**src/rtl/shifter_stage_pkg.sv**
```systemverilog
// Shared types for the ARM operand-2 shifter stage: shift-type codes,
// FSM state encoding and the prepared-field bundle held between cycles.
package shifter_pkg;

  localparam int SHIFT_W = 32;

  localparam logic [1:0] SH_LSL = 2'b00;
  localparam logic [1:0] SH_LSR = 2'b01;
  localparam logic [1:0] SH_ASR = 2'b10;
  localparam logic [1:0] SH_ROR = 2'b11;

  typedef enum logic [0:0] {
    RUN   = 1'b0,
    REGSH = 1'b1
  } state_e;

  // Barrel-shifter inputs already normalised from the instruction fields,
  // plus the pass-through operands that travel alongside them.
  typedef struct packed {
    logic [3:0]         opcode;
    logic [SHIFT_W-1:0] a;
    logic [SHIFT_W-1:0] rm;
    logic [7:0]         amount;
    logic [1:0]         sh_type;
    logic               c;
    logic               reg_form;
  } shift_fields_t;

endpackage

```
**src/rtl/shifter_stage_if.sv**
```systemverilog
// Decoded-field input and ALU-side output bundle of the shifter stage.
// master drives instruction fields and out_ready; slave is the stage.
interface shifter_stage_if;
  import shifter_pkg::*;

  logic               in_valid;
  logic               in_ready;
  logic [3:0]         in_opcode;
  logic [SHIFT_W-1:0] in_a;
  logic [SHIFT_W-1:0] in_rm;
  logic [7:0]         in_rs;
  logic               in_imm_form;
  logic [7:0]         in_imm8;
  logic [3:0]         in_rot;
  logic [1:0]         in_shift_type;
  logic [4:0]         in_shift_imm;
  logic               in_reg_shift;
  logic               in_c;
  logic               out_valid;
  logic               out_ready;
  logic [3:0]         out_opcode;
  logic [SHIFT_W-1:0] out_a;
  logic [SHIFT_W-1:0] out_b;
  logic               out_shifter_carry;

  modport master (
    output in_valid, in_opcode, in_a, in_rm, in_rs, in_imm_form, in_imm8,
           in_rot, in_shift_type, in_shift_imm, in_reg_shift, in_c, out_ready,
    input  in_ready, out_valid, out_opcode, out_a, out_b, out_shifter_carry
  );

  modport slave (
    input  in_valid, in_opcode, in_a, in_rm, in_rs, in_imm_form, in_imm8,
           in_rot, in_shift_type, in_shift_imm, in_reg_shift, in_c, out_ready,
    output in_ready, out_valid, out_opcode, out_a, out_b, out_shifter_carry
  );

endinterface

```
**src/rtl/shifter_stage_barrel_shift.sv**
```systemverilog
// Combinational ARM barrel shifter: (rm, amount, type, c, reg_form) -> (b, carry).
// reg_form=0 applies the immediate-shift encodings where an amount of 0 is special.
module barrel_shift
  import shifter_pkg::*;
(
  input  logic [SHIFT_W-1:0] rm,
  input  logic [7:0]         amount,
  input  logic [1:0]         sh_type,
  input  logic               c,
  input  logic               reg_form,
  output logic [SHIFT_W-1:0] b,
  output logic               carry
);

  logic [4:0]  sh5_s;
  logic [32:0] lsl_s;
  logic [32:0] lsr_s;
  logic [32:0] asr_s;
  logic [63:0] ror_s;
  logic        amount_zero_s;
  logic        big_s;
  logic        eq32_s;

  // The extra bit in each wide vector catches the last bit shifted out.
  assign sh5_s  = amount[4:0];
  assign lsl_s  = {1'b0, rm} << sh5_s;
  assign lsr_s  = {rm, 1'b0} >> sh5_s;
  assign asr_s  = $signed({rm, 1'b0}) >>> sh5_s;
  assign ror_s  = {rm, rm} >> sh5_s;
  assign eq32_s = (amount == 8'd32);
  assign big_s  = reg_form && (amount[7:5] != 3'd0);
  assign amount_zero_s = reg_form ? (amount == 8'd0) : (sh5_s == 5'd0);

  // Select result and carry-out for the zero, >=32 and ordinary cases.
  always_comb begin
    b     = rm;
    carry = c;
    if (amount_zero_s) begin
      if (reg_form) begin
        b     = rm;
        carry = c;
      end else begin
        case (sh_type)
          SH_LSL: begin b = rm;             carry = c;      end
          SH_LSR: begin b = 32'h0000_0000;  carry = rm[31]; end
          SH_ASR: begin b = {32{rm[31]}};   carry = rm[31]; end
          SH_ROR: begin b = {c, rm[31:1]};  carry = rm[0];  end
          default: begin b = rm;            carry = c;      end
        endcase
      end
    end else if (big_s) begin
      case (sh_type)
        SH_LSL: begin b = 32'h0000_0000; carry = eq32_s ? rm[0] : 1'b0;  end
        SH_LSR: begin b = 32'h0000_0000; carry = eq32_s ? rm[31] : 1'b0; end
        SH_ASR: begin b = {32{rm[31]}};  carry = rm[31];                 end
        SH_ROR: begin b = ror_s[31:0];   carry = ror_s[31];              end
        default: begin b = rm;           carry = c;                      end
      endcase
    end else begin
      case (sh_type)
        SH_LSL: begin b = lsl_s[31:0]; carry = lsl_s[32]; end
        SH_LSR: begin b = lsr_s[32:1]; carry = lsr_s[0];  end
        SH_ASR: begin b = asr_s[32:1]; carry = asr_s[0];  end
        SH_ROR: begin b = ror_s[31:0]; carry = ror_s[31]; end
        default: begin b = rm;         carry = c;         end
      endcase
    end
  end

endmodule

```
**src/rtl/shifter_stage.sv**
```systemverilog
// Registered ARM operand-2 stage feeding the ALU over valid/ready.
// SHIFTER_REGSHIFT_2CYC_EN adds the REGSH cycle for register-specified shifts.
module shifter_stage
  import shifter_pkg::*;
(
  input  logic            clk,
  input  logic            rst_n,
  input  logic            flush,
  shifter_stage_if.slave  bus
);

  state_e             state_r;
  state_e             state_n_s;
  shift_fields_t      hold_r;
  shift_fields_t      in_fields_s;
  shift_fields_t      sel_fields_s;
  logic               in_ready_s;
  logic               accept_s;
  logic               load_s;
  logic               hold_load_s;
  logic [SHIFT_W-1:0] b_s;
  logic               carry_s;
  logic               out_valid_r;
  logic [3:0]         out_opcode_r;
  logic [SHIFT_W-1:0] out_a_r;
  logic [SHIFT_W-1:0] out_b_r;
  logic               out_carry_r;

  assign in_ready_s = (state_r == RUN) && !flush && (!out_valid_r || bus.out_ready);
  assign accept_s   = bus.in_valid && in_ready_s;

  // The rotated immediate is a register-form ROR by 2*rot: an amount of 0 keeps C.
  always_comb begin
    in_fields_s.opcode = bus.in_opcode;
    in_fields_s.a      = bus.in_a;
    in_fields_s.c      = bus.in_c;
    if (bus.in_imm_form) begin
      in_fields_s.rm       = {24'h00_0000, bus.in_imm8};
      in_fields_s.amount   = {3'b000, bus.in_rot, 1'b0};
      in_fields_s.sh_type  = SH_ROR;
      in_fields_s.reg_form = 1'b1;
    end else begin
      in_fields_s.rm       = bus.in_rm;
      in_fields_s.amount   = bus.in_reg_shift ? bus.in_rs : {3'b000, bus.in_shift_imm};
      in_fields_s.sh_type  = bus.in_shift_type;
      in_fields_s.reg_form = bus.in_reg_shift;
    end
  end

  assign sel_fields_s = (state_r == REGSH) ? hold_r : in_fields_s;

  barrel_shift u_barrel_shift (
    .rm       (sel_fields_s.rm),
    .amount   (sel_fields_s.amount),
    .sh_type  (sel_fields_s.sh_type),
    .c        (sel_fields_s.c),
    .reg_form (sel_fields_s.reg_form),
    .b        (b_s),
    .carry    (carry_s)
  );

  // Next-state and load decisions; flush overrides everything.
  always_comb begin
    state_n_s   = state_r;
    load_s      = 1'b0;
    hold_load_s = 1'b0;
    if (flush) begin
      state_n_s = RUN;
    end else begin
      case (state_r)
        RUN: begin
          if (accept_s) begin
`ifdef SHIFTER_REGSHIFT_2CYC_EN
            if (bus.in_reg_shift && !bus.in_imm_form) begin
              hold_load_s = 1'b1;
              state_n_s   = REGSH;
            end else begin
              load_s = 1'b1;
            end
`else
            load_s = 1'b1;
`endif
          end else begin
            state_n_s = RUN;
          end
        end
        REGSH: begin
          load_s    = 1'b1;
          state_n_s = RUN;
        end
        default: begin
          state_n_s = RUN;
        end
      endcase
    end
  end

  // FSM state register.
  always_ff @(posedge clk or negedge rst_n) begin
    if (!rst_n) begin
      state_r <= RUN;
    end else begin
      state_r <= state_n_s;
    end
  end

  // Hold register for the deferred register-shift computation.
  always_ff @(posedge clk or negedge rst_n) begin
    if (!rst_n) begin
      hold_r <= '0;
    end else if (flush) begin
      hold_r <= '0;
    end else if (hold_load_s) begin
      hold_r <= in_fields_s;
    end else begin
      hold_r <= hold_r;
    end
  end

  // Output register: data only changes on a load, so it holds under backpressure.
  always_ff @(posedge clk or negedge rst_n) begin
    if (!rst_n) begin
      out_valid_r  <= 1'b0;
      out_opcode_r <= 4'h0;
      out_a_r      <= 32'h0000_0000;
      out_b_r      <= 32'h0000_0000;
      out_carry_r  <= 1'b0;
    end else if (flush) begin
      out_valid_r <= 1'b0;
    end else if (load_s) begin
      out_valid_r  <= 1'b1;
      out_opcode_r <= sel_fields_s.opcode;
      out_a_r      <= sel_fields_s.a;
      out_b_r      <= b_s;
      out_carry_r  <= carry_s;
    end else if (out_valid_r && bus.out_ready) begin
      out_valid_r <= 1'b0;
    end else begin
      out_valid_r <= out_valid_r;
    end
  end

  assign bus.in_ready          = in_ready_s;
  assign bus.out_valid         = out_valid_r;
  assign bus.out_opcode        = out_opcode_r;
  assign bus.out_a             = out_a_r;
  assign bus.out_b             = out_b_r;
  assign bus.out_shifter_carry = out_carry_r;

endmodule
```
**src/flat_wrapper.sv**
```systemverilog
// flat-port wrapper written by rule: the top's interface ports become plain ports
module shifter_stage_flat import shifter_pkg::*;
  (clk, rst_n, flush, bus_in_valid, bus_in_opcode, bus_in_a, bus_in_rm, bus_in_rs, bus_in_imm_form, bus_in_imm8, bus_in_rot, bus_in_shift_type, bus_in_shift_imm, bus_in_reg_shift, bus_in_c, bus_out_ready, bus_in_ready, bus_out_valid, bus_out_opcode, bus_out_a, bus_out_b, bus_out_shifter_carry);
  shifter_stage_if bus_i ();
  input  logic clk;
  input  logic rst_n;
  input  logic flush;
  input wire logic [$bits(bus_i.in_valid)-1:0] bus_in_valid;
  input wire logic [$bits(bus_i.in_opcode)-1:0] bus_in_opcode;
  input wire logic [$bits(bus_i.in_a)-1:0] bus_in_a;
  input wire logic [$bits(bus_i.in_rm)-1:0] bus_in_rm;
  input wire logic [$bits(bus_i.in_rs)-1:0] bus_in_rs;
  input wire logic [$bits(bus_i.in_imm_form)-1:0] bus_in_imm_form;
  input wire logic [$bits(bus_i.in_imm8)-1:0] bus_in_imm8;
  input wire logic [$bits(bus_i.in_rot)-1:0] bus_in_rot;
  input wire logic [$bits(bus_i.in_shift_type)-1:0] bus_in_shift_type;
  input wire logic [$bits(bus_i.in_shift_imm)-1:0] bus_in_shift_imm;
  input wire logic [$bits(bus_i.in_reg_shift)-1:0] bus_in_reg_shift;
  input wire logic [$bits(bus_i.in_c)-1:0] bus_in_c;
  input wire logic [$bits(bus_i.out_ready)-1:0] bus_out_ready;
  output wire logic [$bits(bus_i.in_ready)-1:0] bus_in_ready;
  output wire logic [$bits(bus_i.out_valid)-1:0] bus_out_valid;
  output wire logic [$bits(bus_i.out_opcode)-1:0] bus_out_opcode;
  output wire logic [$bits(bus_i.out_a)-1:0] bus_out_a;
  output wire logic [$bits(bus_i.out_b)-1:0] bus_out_b;
  output wire logic [$bits(bus_i.out_shifter_carry)-1:0] bus_out_shifter_carry;
  assign bus_i.in_valid = bus_in_valid;
  assign bus_i.in_opcode = bus_in_opcode;
  assign bus_i.in_a = bus_in_a;
  assign bus_i.in_rm = bus_in_rm;
  assign bus_i.in_rs = bus_in_rs;
  assign bus_i.in_imm_form = bus_in_imm_form;
  assign bus_i.in_imm8 = bus_in_imm8;
  assign bus_i.in_rot = bus_in_rot;
  assign bus_i.in_shift_type = bus_in_shift_type;
  assign bus_i.in_shift_imm = bus_in_shift_imm;
  assign bus_i.in_reg_shift = bus_in_reg_shift;
  assign bus_i.in_c = bus_in_c;
  assign bus_i.out_ready = bus_out_ready;
  assign bus_in_ready = bus_i.in_ready;
  assign bus_out_valid = bus_i.out_valid;
  assign bus_out_opcode = bus_i.out_opcode;
  assign bus_out_a = bus_i.out_a;
  assign bus_out_b = bus_i.out_b;
  assign bus_out_shifter_carry = bus_i.out_shifter_carry;
  shifter_stage u_core (.clk(clk), .rst_n(rst_n), .flush(flush), .bus(bus_i));
endmodule
```
**config.mk**
```make
export PLATFORM = ihp-sg13g2
export DESIGN_NAME = shifter_stage_flat
export DESIGN_NICKNAME = d
export VERILOG_FILES = /design/src/rtl/shifter_stage_pkg.sv /design/src/rtl/shifter_stage_if.sv /design/src/rtl/shifter_stage_barrel_shift.sv /design/src/rtl/shifter_stage.sv /design/src/flat_wrapper.sv
export SDC_FILE = /design/constraint.sdc
export NUM_CORES = 1
export LEC_CHECK = 0
export BUFFER_PORTS_ARGS = -buffer_cell sg13g2_buf_2
export CAP_MARGIN = 5
export CORE_MARGIN = 24
export CORE_UTILIZATION = 49
export DETAILED_ROUTE_END_ITERATION = 12
export HOLD_SLACK_MARGIN = 0.12
export PLACE_DENSITY = 0.77
export SETUP_SLACK_MARGIN = 0.15
export SLEW_MARGIN = 0
export SYNTH_ARGS = -nofsm -noshare
export SYNTH_HDL_FRONTEND = slang
export SYNTH_SLANG_ARGS = --single-unit
```
**constraint.sdc**
```tcl
create_clock -name clk -period 3.2 [get_ports clk]
set_clock_uncertainty 0.1 [all_clocks]
set_input_delay 0.16 -clock clk [delete_from_list [all_inputs] [get_ports clk]]
set_output_delay 0.16 -clock clk [all_outputs]
set_load 0.05 [all_outputs]
```
### After elaboration in Yosys (flattened, before gate mapping)

Cells that the tools add are included.

* flip-flop bits (word level): 70
* input bits: 103
* output and inout port bits: 71

* equal/unequal tests: 4
* shift-type cells: 4
* muxes and demuxes: 23
* bitwise gates (word level): 1
* reduce and logical (&&, ||, !) cells: 15

Operators with widths (count)
* 32-bit case mux with 4 select lines: 2
* 32-bit two-way mux: 3
* 32-bit case mux with 3 select lines: 1
* 64-bit by 5-bit >> shifter with 32-bit output: 1
* 42-bit two-way mux: 1
* 32-bit by 5-bit << shifter with 33-bit output: 1
* 33-bit by 5-bit >> shifter with 33-bit output: 1
* 33-bit by 5-bit >>> shifter with 33-bit output: 1
* 1-bit two-way mux: 12
* 8-bit by 6-bit == test with 1-bit output (second input constant): 1
* 8-bit zero test: 1
* 8-bit two-way mux: 1
* 1-bit case mux with 4 select lines: 2
* 3-bit nonzero test: 2
* 5-bit zero test: 1
* 2-bit == test (second input constant): 2
* 1-bit logical AND: 4
* 2-bit OR reduction: 2
* 1-bit case mux with 3 select lines: 1
* 2-bit by 1-bit == test with 1-bit output (second input constant): 1
* 1-bit zero test: 2
* 2-bit zero test: 1
* 2-bit AND reduction: 1
* 1-bit logical OR: 1
* 1-bit NOT: 1

### Depth between registers and ports, before layout

Gate-level depths: netlist of run 1.

* depth after elaboration: 8
* gate-level depth with buffers: 13

### Modules after synthesis

A second synthesis of run 1 with hierarchy kept.

* cells, all modules: 1027
* area total of the unflattened synthesis: 16842.7 um^2

By module, submodules not included
* barrel_shift: instances 1, cells an instance 810, area each 11221.6 um^2, seq. area each 0.0 um^2
* shifter_stage: instances 1, cells an instance 217, area each 5621.0 um^2, seq. area each 3429.2 um^2

### Worst setup path after synthesis of run 1

Ideal clock, no wire load.

* path type: register to register
* start point: register u_core.out_valid_r, in the netlist u_core.bus.out_valid
* end point: register u_core.out_b_r[23], in the netlist u_core.bus.out_b[23]
* arrival time: 1.642 ns
* data required time: 2.965 ns
* path slack: 1.323 ns
* stages on the path, launching flop included: 8
* path buffers: 0
* period minus slack after synthesis: 1.877 ns
* cell sequence: dfrbpq_1 -> a21oi_1 -> nand2_1 -> a21oi_1 -> o21ai_1 -> a21o_1 -> nor4_1 -> a221oi_1

* cells in the longest elaborated chain, start to end: 7

RTL lines
* start: declaration: RTL line shifter_stage.sv:23 `logic out_valid_r;`
* start signal: assignment: RTL line shifter_stage.sv:139 `out_valid_r <= out_valid_r;`
* 1-bit zero test: RTL line shifter_stage.sv:29 `assign in_ready_s = (state_r == RUN) && !flush && (!out_valid_r || bus.out_ready);`
* 1-bit logical OR: RTL line shifter_stage.sv:29
* 1-bit logical AND: RTL line shifter_stage.sv:29
* net bus_in_ready: RTL line flat_wrapper.sv:21 `output wire logic [$bits(bus_i.in_ready)-1:0] bus_in_ready;`
* 1-bit logical AND: RTL line shifter_stage.sv:30 `assign accept_s = bus.in_valid && in_ready_s;`
* 1-bit two-way mux: RTL line shifter_stage.sv:72 `if (accept_s) begin`
* 1-bit two-way mux: RTL line shifter_stage.sv:67 `if (flush) begin`
* 2-bit AND reduction (no line)
* end signal: assignment: RTL line shifter_stage.sv:134 `out_b_r <= b_s;`
* end: declaration: RTL line shifter_stage.sv:26 `logic [SHIFT_W-1:0] out_b_r;`

The timed path passes the listed nets, and every way through them passes these cells.
A chain may end at the register's enable or synchronous reset.

### Worst setup path in the final report of run 1

* start point: input bus_in_reg_shift
* end point: register u_core.out_b_r[7], in the netlist u_core.bus.out_b[7]

* cells in the longest elaborated chain, start to end: 6

RTL lines
* start: declaration: RTL line flat_wrapper.sv:18 `input wire logic [$bits(bus_i.in_reg_shift)-1:0] bus_in_reg_shift;`
* 8-bit two-way mux: RTL line shifter_stage.sv:44 `in_fields_s.amount = bus.in_reg_shift ? bus.in_rs : {3'b000, bus.in_shift_imm};`
* 42-bit two-way mux: RTL line shifter_stage.sv:37 `if (bus.in_imm_form) begin`
* 64-bit by 5-bit >> shifter with 32-bit output, or another cell as far along: RTL line shifter_stage_barrel_shift.sv:29 `assign ror_s = {rm, rm} >> sh5_s;`
* 32-bit case mux with 4 select lines, or another cell as far along: RTL line shifter_stage_barrel_shift.sv:60 `case (sh_type)`
* 32-bit two-way mux: RTL line shifter_stage_barrel_shift.sv:51 `end else if (big_s) begin`
* 32-bit two-way mux (*): RTL line shifter_stage_barrel_shift.sv:38 `if (amount_zero_s) begin`

Mark *: on every way between the ends. The rest lies on a longest branch, timed or not.

==> results of run 1 <==
power breakdown:
group	switching, mW	internal (mW)	total (mW)
clock network	0.327	0.756	1.08
logic	1.01	0.533	1.55
registers	0.0612	1.38	1.44
total	1.40	2.67	4.07
worst register-to-register path, stage delays in order (launching register included):
cell	delay [ps]
dfrbpq_1	200
a21oi_1	160
nand2_1	300
a21oi_1	360
o21ai_1	380
buf_2	210
a221oi_1	120
nor2b_1	140
a221oi_1	90
cells in the mapped netlist, types with 14 or more instances:
master / instances / area [um^2]
nor2_1: 84 / 610
buf_4: 21 / 305
buf_2: 54 / 490
nand2b_1: 25 / 227
nand3_1: 58 / 526
and2_1: 25 / 227
nand2_1: 114 / 827
nand4_1: 14 / 152
buf_1: 71 / 515
a22oi_1: 70 / 759
mux4_1: 24 / 914
dfrbpq_1: 70 / 3430
a221oi_1: 95 / 1380
o21ai_1: 95 / 862
a21o_1: 53 / 673
inv_1: 28 / 152
a21oi_1: 78 / 708
nor3_1: 14 / 127
mux2_1: 124 / 2250
logic make-up after synthesis:
family	share of synthesized area
AO/OA/AOI/OAI	0.270
XOR/XNOR	0.000887
buffers and inverters	0.110
flip-flops	0.210
multiplexers	0.196
AND/OR/NAND/NOR	0.214
registers in the layout, summed over array words and instances (netlist names):
register                      count
u_core.bus.out_a                 32
u_core.bus.out_b                 32
u_core.bus.out_opcode             4
u_core.bus.out_shifter_carry      1
u_core.bus.out_valid              1
through the flow:
stage / setup WS (ps) / hold slack, ps / utilization
3_5_place_dp: 507 / 177 / 0.543
3_3_place_gp: 548 / 175 / 0.543
6_report: 700 / 143 / 0.589
2_1_floorplan: 1320 / 116 / -
4_1_cts: 802 / 131 / 0.589
5_1_grt: 559 / 168 / 0.589
routing by layer:
layer   vias to the layer above  GRT usage  routed length (um)
Metal5                        -   0.000898                 648
Metal3                     1023      0.220               25800
Metal4                       87     0.0258                8170
Metal2                     5419      0.327               24500
Metal1                     5078          -                   -
layout make-up:
type / count / area [um^2] / share of cell area
clock inverters: 10 / 54.4 / 0.00285
flip-flops and latches: 70 / 3430 / 0.180
inverters: 29 / 160 / 0.00836
repair buffers: 394 / 3560 / 0.186
clock buffers: 17 / 749 / 0.0392
multi-input cells: 944 / 11100 / 0.583
timing repair:
item / 4_1_cts / 5_1_grt
setup endpoints to repair: 0 / 0
endpoints found under the hold margin: 42 / 0
hold buffers: 42 / 0
worst max-delay path by stage:
stage                                    start              endpoint  slack, ps  depth (start not counted)
after CTS                     bus_in_reg_shift   u_core.bus.out_b[9]        800                         13
after floorplan           u_core.bus.out_valid  u_core.bus.out_b[23]       1320                          7
final                         bus_in_reg_shift   u_core.bus.out_b[7]        700                         12
after global placement        bus_in_reg_shift   u_core.bus.out_b[7]        550                         12
after global routing          bus_in_reg_shift   u_core.bus.out_b[9]        560                         13
after detailed placement      bus_in_reg_shift   u_core.bus.out_b[9]        510                         13
==> results by group, run 1 <==
Run status
  – Outcome: finished with violations
  – Failing checks: fanout limit

STA
  – RSZ-0062 raised after global routing: no
  – Final hold violations: 0
  – Final slew viol count: 0
  – Final critical-path required period: between 2000 and 2500 ps
  – Setup tns final: 0 ps
  – Achievable frequency: between 400 and 500 MHz
  – Max-fanout violation count: 1
  – Actual slew at the worst max-slew pin: ~670 ps
  – Final setup viols: 0
  – Relative slew slack: 0.734
  – Period utilisation layout: 0.781

Finish
  – N_diodes: 0
  – Commonest cells after routing, fill and taps aside: 176 x buf_2, 176 x buf_1, 124 x mux2_1
  – Cell Count, Final, Fillers Out: around 1500
  – Layout fillers: ~1800
  – Share of post-route cells with drive strength above 1: 0.145
  – Layout net count: 1559
  – Synth-to-Final Area Change: 16.7%
  – Final Cell Area: approximately 19000 um^2

Drt
  – Drt total wl: 59100 um
  – Router iterations before antenna repair: 7
  – Per-cell routed wire length: 40.4 um
  – Vias: 11607
  – Routed Antenna Nets: 0
  – Vias per cell: 7.93
  – First DRT Iteration DRCs: between 1000 and 1500
  – DRC Markers: 0

Clocking
  – CTS tree: done
  – Worst-Skew Late Latency: just under 300 ps
  – Root buffer cell: buf_8
  – Htree depth: 4
  – Setup Fix Bufs, Post-CTS: 0
  – Post_cts resized: 0
  – Total CTS buffers: 17
  – TritonCTS Sinks: 70
  – Worst-path clk slew: approximately 30 ps
  – Clock buffer depth: 2

Setup path
  – Cells on worst reg2reg path: 8
  – Max Fanout on Critical Path: 8
  – WP data arrival: about 2500 ps
  – CP Capture Type: flip-flop
  – Setup CP Type: input port to flip-flop
  – FF-to-FF setup slack: 990 ps
  – CP Buf/Inv Count: 5
  – CP max stage delay: 430 ps
  – Top delay family on crit path: compound AO/OA/AOI/OAI gates
  – Critical path's most frequent cell: buf_1
  – Setup crit start kind: input port
  – Crit Reg-Reg Endpoint: u_core.bus.out_b[9]
  – CP Cell Sequence: buf_2 -> buf_1 -> mux2_1 -> o21ai_1 -> buf_2 -> buf_1 -> buf_1 -> a22oi_1 -> nand2_1 -> o21ai_1 -> a221oi_1 -> a221oi_1
  – Reg2Reg Launch Point: u_core.bus.out_valid
  – Data required, critical path: about 3200 ps
  – Crit-path slowest cell: o21ai_1

Synth
  – Register area share after synthesis: 0.210
  – Synth Instances: 1199
  – Syn Nets: roughly 1300
  – Avg Inst Size Synth: 13.6 um^2
  – Top FF cell, synth: dfrbpq_1
  – #FFs+latches synth: 70
  – Post-synthesis cell type count: 37
  – Synthesized area: 16400 um^2
  – Yosys Warn Count: 1

Run
  – Number of max-cap violations: 0

Pwr
  – Standby leakage power: 949 nW
  – Total power: 4.07 mW
  – Maximum vdd drop: around 11 mV
  – Pwr/cell area: around 210 nW/um^2

Floorplanning
  – Die W: around 230 um
  – # Taps: 0
  – Rows: 47
  – CORE AREA: about 32000 um^2
  – Io pins: ~170
  – Die area: 53200 um^2
  – Initial Util: 0.505
  – Height of the die: around 230 um

Worst hold path
  – HP Class: input port to flip-flop
  – Hold Path Sink: u_core.bus.out_b[18]
  – WHS Path Cells: 3
  – Hold wc startpoint: bus_in_rm[18]

GRT
  – Total gr overflow: 0
  – Total GRT Usage: 0.140
  – Initial antenna violation count: 0
  – First-pass GRT wire length: between 80000 and 90000 um
  – Largest net degree at the start of global routing: 17
  – Vias in the first global route: roughly 11000

Placement
  – Port bufs: 173
  – Routability congestion estimate: 0.648
  – Detailed placement HPWL: ~47000 um
  – Placed inst area: approximately 18000 um^2
  – Inst Count DP: ~1400
No activity file was read; power rests on OpenSTA's default activity.
==> run 2: changes to the inputs <==
- ABC_AREA: not set -> 1
- PLACE_DENSITY: 0.77 -> 0.78
- clock period: 3.2 -> 2.4 ns (I/O delays scaled with it)
==> results by group, run 2 <==
Run status
  – Outcome: finished with violations (unchanged)
  – Failing checks: fanout limit (unchanged)

Run
  – Number of max-cap violations: 0 (unchanged)

Setup path
  – Crit-path slowest cell: nor2b_1 (was o21ai_1)
  – Reg2Reg Launch Point: u_core.bus.out_valid (unchanged)
  – Data required, critical path: 2480 ps (was 3230 ps)
  – WP data arrival: 2200 ps (was 2530 ps)
  – Cells on worst reg2reg path: 6 (was 8)
  – CP max stage delay: 300 ps (was 430 ps)
  – CP Buf/Inv Count: 5 (unchanged)
  – Setup CP Type: input port to flip-flop (unchanged)
  – FF-to-FF setup slack: 850 ps (was 990 ps)
  – Crit Reg-Reg Endpoint: u_core.bus.out_a[13] (was u_core.bus.out_b[9])
  – Critical path's most frequent cell: nand2_1 (was buf_1)
  – Setup crit start kind: input port (unchanged)
  – CP Cell Sequence: buf_2 -> buf_2 -> buf_2 -> buf_8 -> buf_8 -> nor2b_1 -> nand3_1 -> nand3_1 -> nand3_1 -> a21oi_1 -> a21o_1 -> a21oi_1 -> nand2_1 -> nand2_1 -> nand2_1 -> nand2_1 -> nand2_1 (was buf_2 -> buf_1 -> mux2_1 -> o21ai_1 -> buf_2 -> buf_1 -> buf_1 -> a22oi_1 -> nand2_1 -> o21ai_1 -> a221oi_1 -> a221oi_1)
  – CP Capture Type: flip-flop (unchanged)
  – Max Fanout on Critical Path: 8 (unchanged)
  – CP startpoint: bus_in_imm_form (was bus_in_reg_shift)
  – Top delay family on crit path: simple AND/OR/NAND/NOR gates (was compound AO/OA/AOI/OAI gates)

Synth
  – Top FF cell, synth: dfrbpq_1 (unchanged)
  – Yosys Warn Count: 1 (unchanged)
  – Area contributors post-synth: dfrbpq_1 23%, nand2_1 19%, nand3_1 10%, a21oi_1 7.5%, o21ai_1 6.8% (was dfrbpq_1 21%, mux2_1 14%, a221oi_1 8.4%, mux4_1 5.6%, o21ai_1 5.3%)
  – Avg Inst Size Synth: 11.0 um^2 (was 13.6 um^2)
  – Synth Instances: 1351 (was 1199)
  – Count leader, synth: nand2_1 (was mux2_1)
  – Yosys top cell area share: 0.231 (was 0.210)
  – Register area share after synthesis: 0.231 (was 0.210)
  – Most frequent cells after synthesis: 389 x nand2_1, 163 x nand3_1, 123 x a21oi_1, 111 x o21ai_1, 84 x nor2_1 (was 124 x mux2_1, 114 x nand2_1, 95 x a221oi_1, 95 x o21ai_1, 84 x nor2_1)
  – Synthesized area: 14800 um^2 (was 16400 um^2)
  – #FFs+latches synth: 70 (unchanged)
  – Synth area leader: dfrbpq_1 (unchanged)
  – Post-synthesis cell type count: 28 (was 37)
  – Syn Nets: 1454 (was 1302)

Placement
  – Port bufs: 173 (unchanged)
  – Detailed placement HPWL: 44600 um (was 47200 um)
  – Dpl ws: 73.5 ps (was 507 ps)
  – Routability congestion estimate: 0.690 (was 0.648)
  – Placed inst area: 16800 um^2 (was 17600 um^2)
  – Inst Count DP: 1608 (was 1395)

Clocking
  – Htree depth: 4 (unchanged)
  – TritonCTS Sinks: 70 (unchanged)
  – Worst-path clk slew: 30 ps (about the same)
  – Root buffer cell: buf_8 (unchanged)
  – Worst-Skew Late Latency: 290 ps (about the same)
  – CTS tree: done (unchanged)
  – Setup Fix Bufs, Post-CTS: 0 (unchanged)
  – Clock buffer depth: 2 (unchanged)
  – Total CTS buffers: 17 (unchanged)

Finish
  – N_diodes: 0 (unchanged)
  – Area of the multi-input gates: 9990 um^2 (was 11100 um^2)
  – Final Cell Area: 18300 um^2 (was 19100 um^2)
  – Layout fillers: 1610 (was 1791)
  – Cell Count, Final, Fillers Out: 1677 (was 1464)
  – Commonest non-fill, non-tap cell in the layout: nand2_1
  – Commonest cells after routing, fill and taps aside: 389 x nand2_1, 196 x buf_2, 163 x nand3_1 (was 176 x buf_2, 176 x buf_1, 124 x mux2_1)
  – Synth-to-Final Area Change: 23.5% (was 16.7%)
  – Layout net count: 1772 (was 1559)
  – Register area: 3430 um^2 (unchanged)
  – Share of post-route cells with drive strength above 1: 0.147 (was 0.145)

Worst hold path
  – Hold Path Sink: u_core.bus.out_b[12] (was u_core.bus.out_b[18])
  – WHS Path Cells: 2 (was 3)
  – HP Class: flip-flop to flip-flop (was input port to flip-flop)
  – Hold wc startpoint: u_core.bus.out_b[12] (was bus_in_rm[18])

Floorplanning
  – Height of the die: 222 um (was 231 um)
  – Rows: 45 (was 47)
  – Die area: 49300 um^2 (was 53200 um^2)
  – Io pins: 174 (unchanged)
  – # Taps: 0 (unchanged)
  – Initial Util: 0.502 (was 0.505)
  – CORE AREA: 29600 um^2 (was 32400 um^2)
  – Die W: 222 um (was 231 um)

Pwr
  – Cell Int Power: 3.53 mW (was 2.67 mW)
  – Portion of total power attributed to sequential cells: 0.361 (was 0.354)
  – Pwr/cell area: 298 nW/um^2 (was 213 nW/um^2)
  – Maximum vdd drop: 14.0 mV (was 11.4 mV)
  – Clock power share: 0.266 (about the same)
  – Logic pwr share: 0.374 (was 0.380)
  – Sw Share: 0.353 (was 0.344)
  – Switching power: 1.93 mW (was 1.40 mW)
  – Standby leakage power: 824 nW (was 949 nW)

Drt
  – Metal4 routed WL: 7210 um (was 8170 um)
  – Vias per cell: 6.87 (was 7.93)
  – First DRT Iteration DRCs: 1312 (was 1365)
  – Wl on Metal2: 23700 um (was 24500 um)
  – Per-cell routed wire length: 33.1 um (was 40.4 um)
  – Drt total wl: 55600 um (was 59100 um)
  – Router iterations before antenna repair: 6 (was 7)
  – DRC Markers: 0 (unchanged)
  – Vias: 11519 (was 11607)
  – Routed Antenna Nets: 0 (unchanged)
  – Metal3 WL: 24000 um (was 25800 um)

STA
  – Final slew viol count: 0 (unchanged)
  – Period utilisation layout: 0.887
  – Final hold slack: 195 ps (was 143 ps)
  – Actual slew at the worst max-slew pin: 411 ps (was 668 ps)
  – Setup tns final: 0 ps (unchanged)
  – Relative slew slack: 0.836 (was 0.734)
  – Final critical-path required period: roughly 2100 ps
  – Achievable frequency: 470 MHz
  – Final hold violations: 0 (unchanged)
  – PnR worst setup slack: 270 ps (was 700 ps)
  – RSZ-0062 raised after global routing: no (unchanged)
  – Final setup viols: 0 (unchanged)
  – Max-fanout violation count: 1 (unchanged)

GRT
  – Vias in the first global route: 10879 (was 10949)
  – Initial antenna violation count: 0 (unchanged)
  – First-pass GRT wire length: 80200 um (was 85100 um)
  – Largest net degree at the start of global routing: 17 (unchanged)
  – Total GRT Usage: 0.146 (was 0.140)
  – Total gr overflow: 0 (unchanged)
==> run 2: cells by family after synthesis <==
group	Yosys count	synth area share
and+or+nand+nor	752	0.408
AOI/OAI and AO/OA	310	0.204
buffers and inverters	169	0.0960
DFF	70	0.231
muxes	50	0.0611
==> run 2: worst max-delay path by stage <==
| stage | endpoint | slack, ps | cells after the start |
|---|---|---|---|
| after CTS | u_core.bus.out_b[22] | 390 | 17 |
| final | u_core.bus.out_b[22] | 270 | 17 |
| after detailed placement | u_core.bus.out_b[22] | 70 | 17 |
| after global placement | u_core.bus.out_b[22] | 90 | 17 |
| after global routing | u_core.bus.out_shifter_carry | 200 | 18 |
| after floorplan | u_core.bus.out_b[12] | 740 | 18 |
==> run 2: metrics by stage <==
stage               power (mW)   util
CTS                       5.39  0.620
global route              5.65  0.620
global placement          3.87  0.570
detailed placement        3.89  0.570
floorplan                 3.23      -
finish                    5.46  0.620
==> run 2: cell type report <==
cell class	count	share of cell area
clock inverter	10	0.00297
clock buffer	17	0.0409
sequential	70	0.187
timing repair buffer	389	0.199
inverter	79	0.0249
multi-input combinational	1112	0.545
==> run 2: layer usage <==
metal / up-vias / part of all wire / GRT usage
Metal1: 5231 / - / -
Metal2: 5278 / 0.43 / 0.343
Metal3: 942 / 0.43 / 0.228
Metal4: 68 / 0.13 / 0.0273
Metal5: - / 0.011 / 0.00157
==> run 2: repair_timing <==
action,CTS,global route
setup endpoints to repair,0,0
hold endpoints to repair,42,0
hold buffers,42,0
resized for setup,0,0
==> run 2: worst reg2reg max path, stage delays in order, from the launching register on <==
cell and delay [ps]:
dfrbpq_1 190, a21oi_1 90, nand2_1 80, buf_1 200, buf_1 240, buf_1 280, mux2_1 250
==> run 2: power groups by stage <==
stage	clock, mW	combinational, mW	sequential, mW
6_report	1.45	2.04	1.97
3_3_place_gp	0	1.91	1.96
5_1_grt	1.50	2.16	1.98
2_1_floorplan	0	0.902	2.33
3_5_place_dp	0	1.93	1.96
4_1_cts	1.44	1.99	1.96
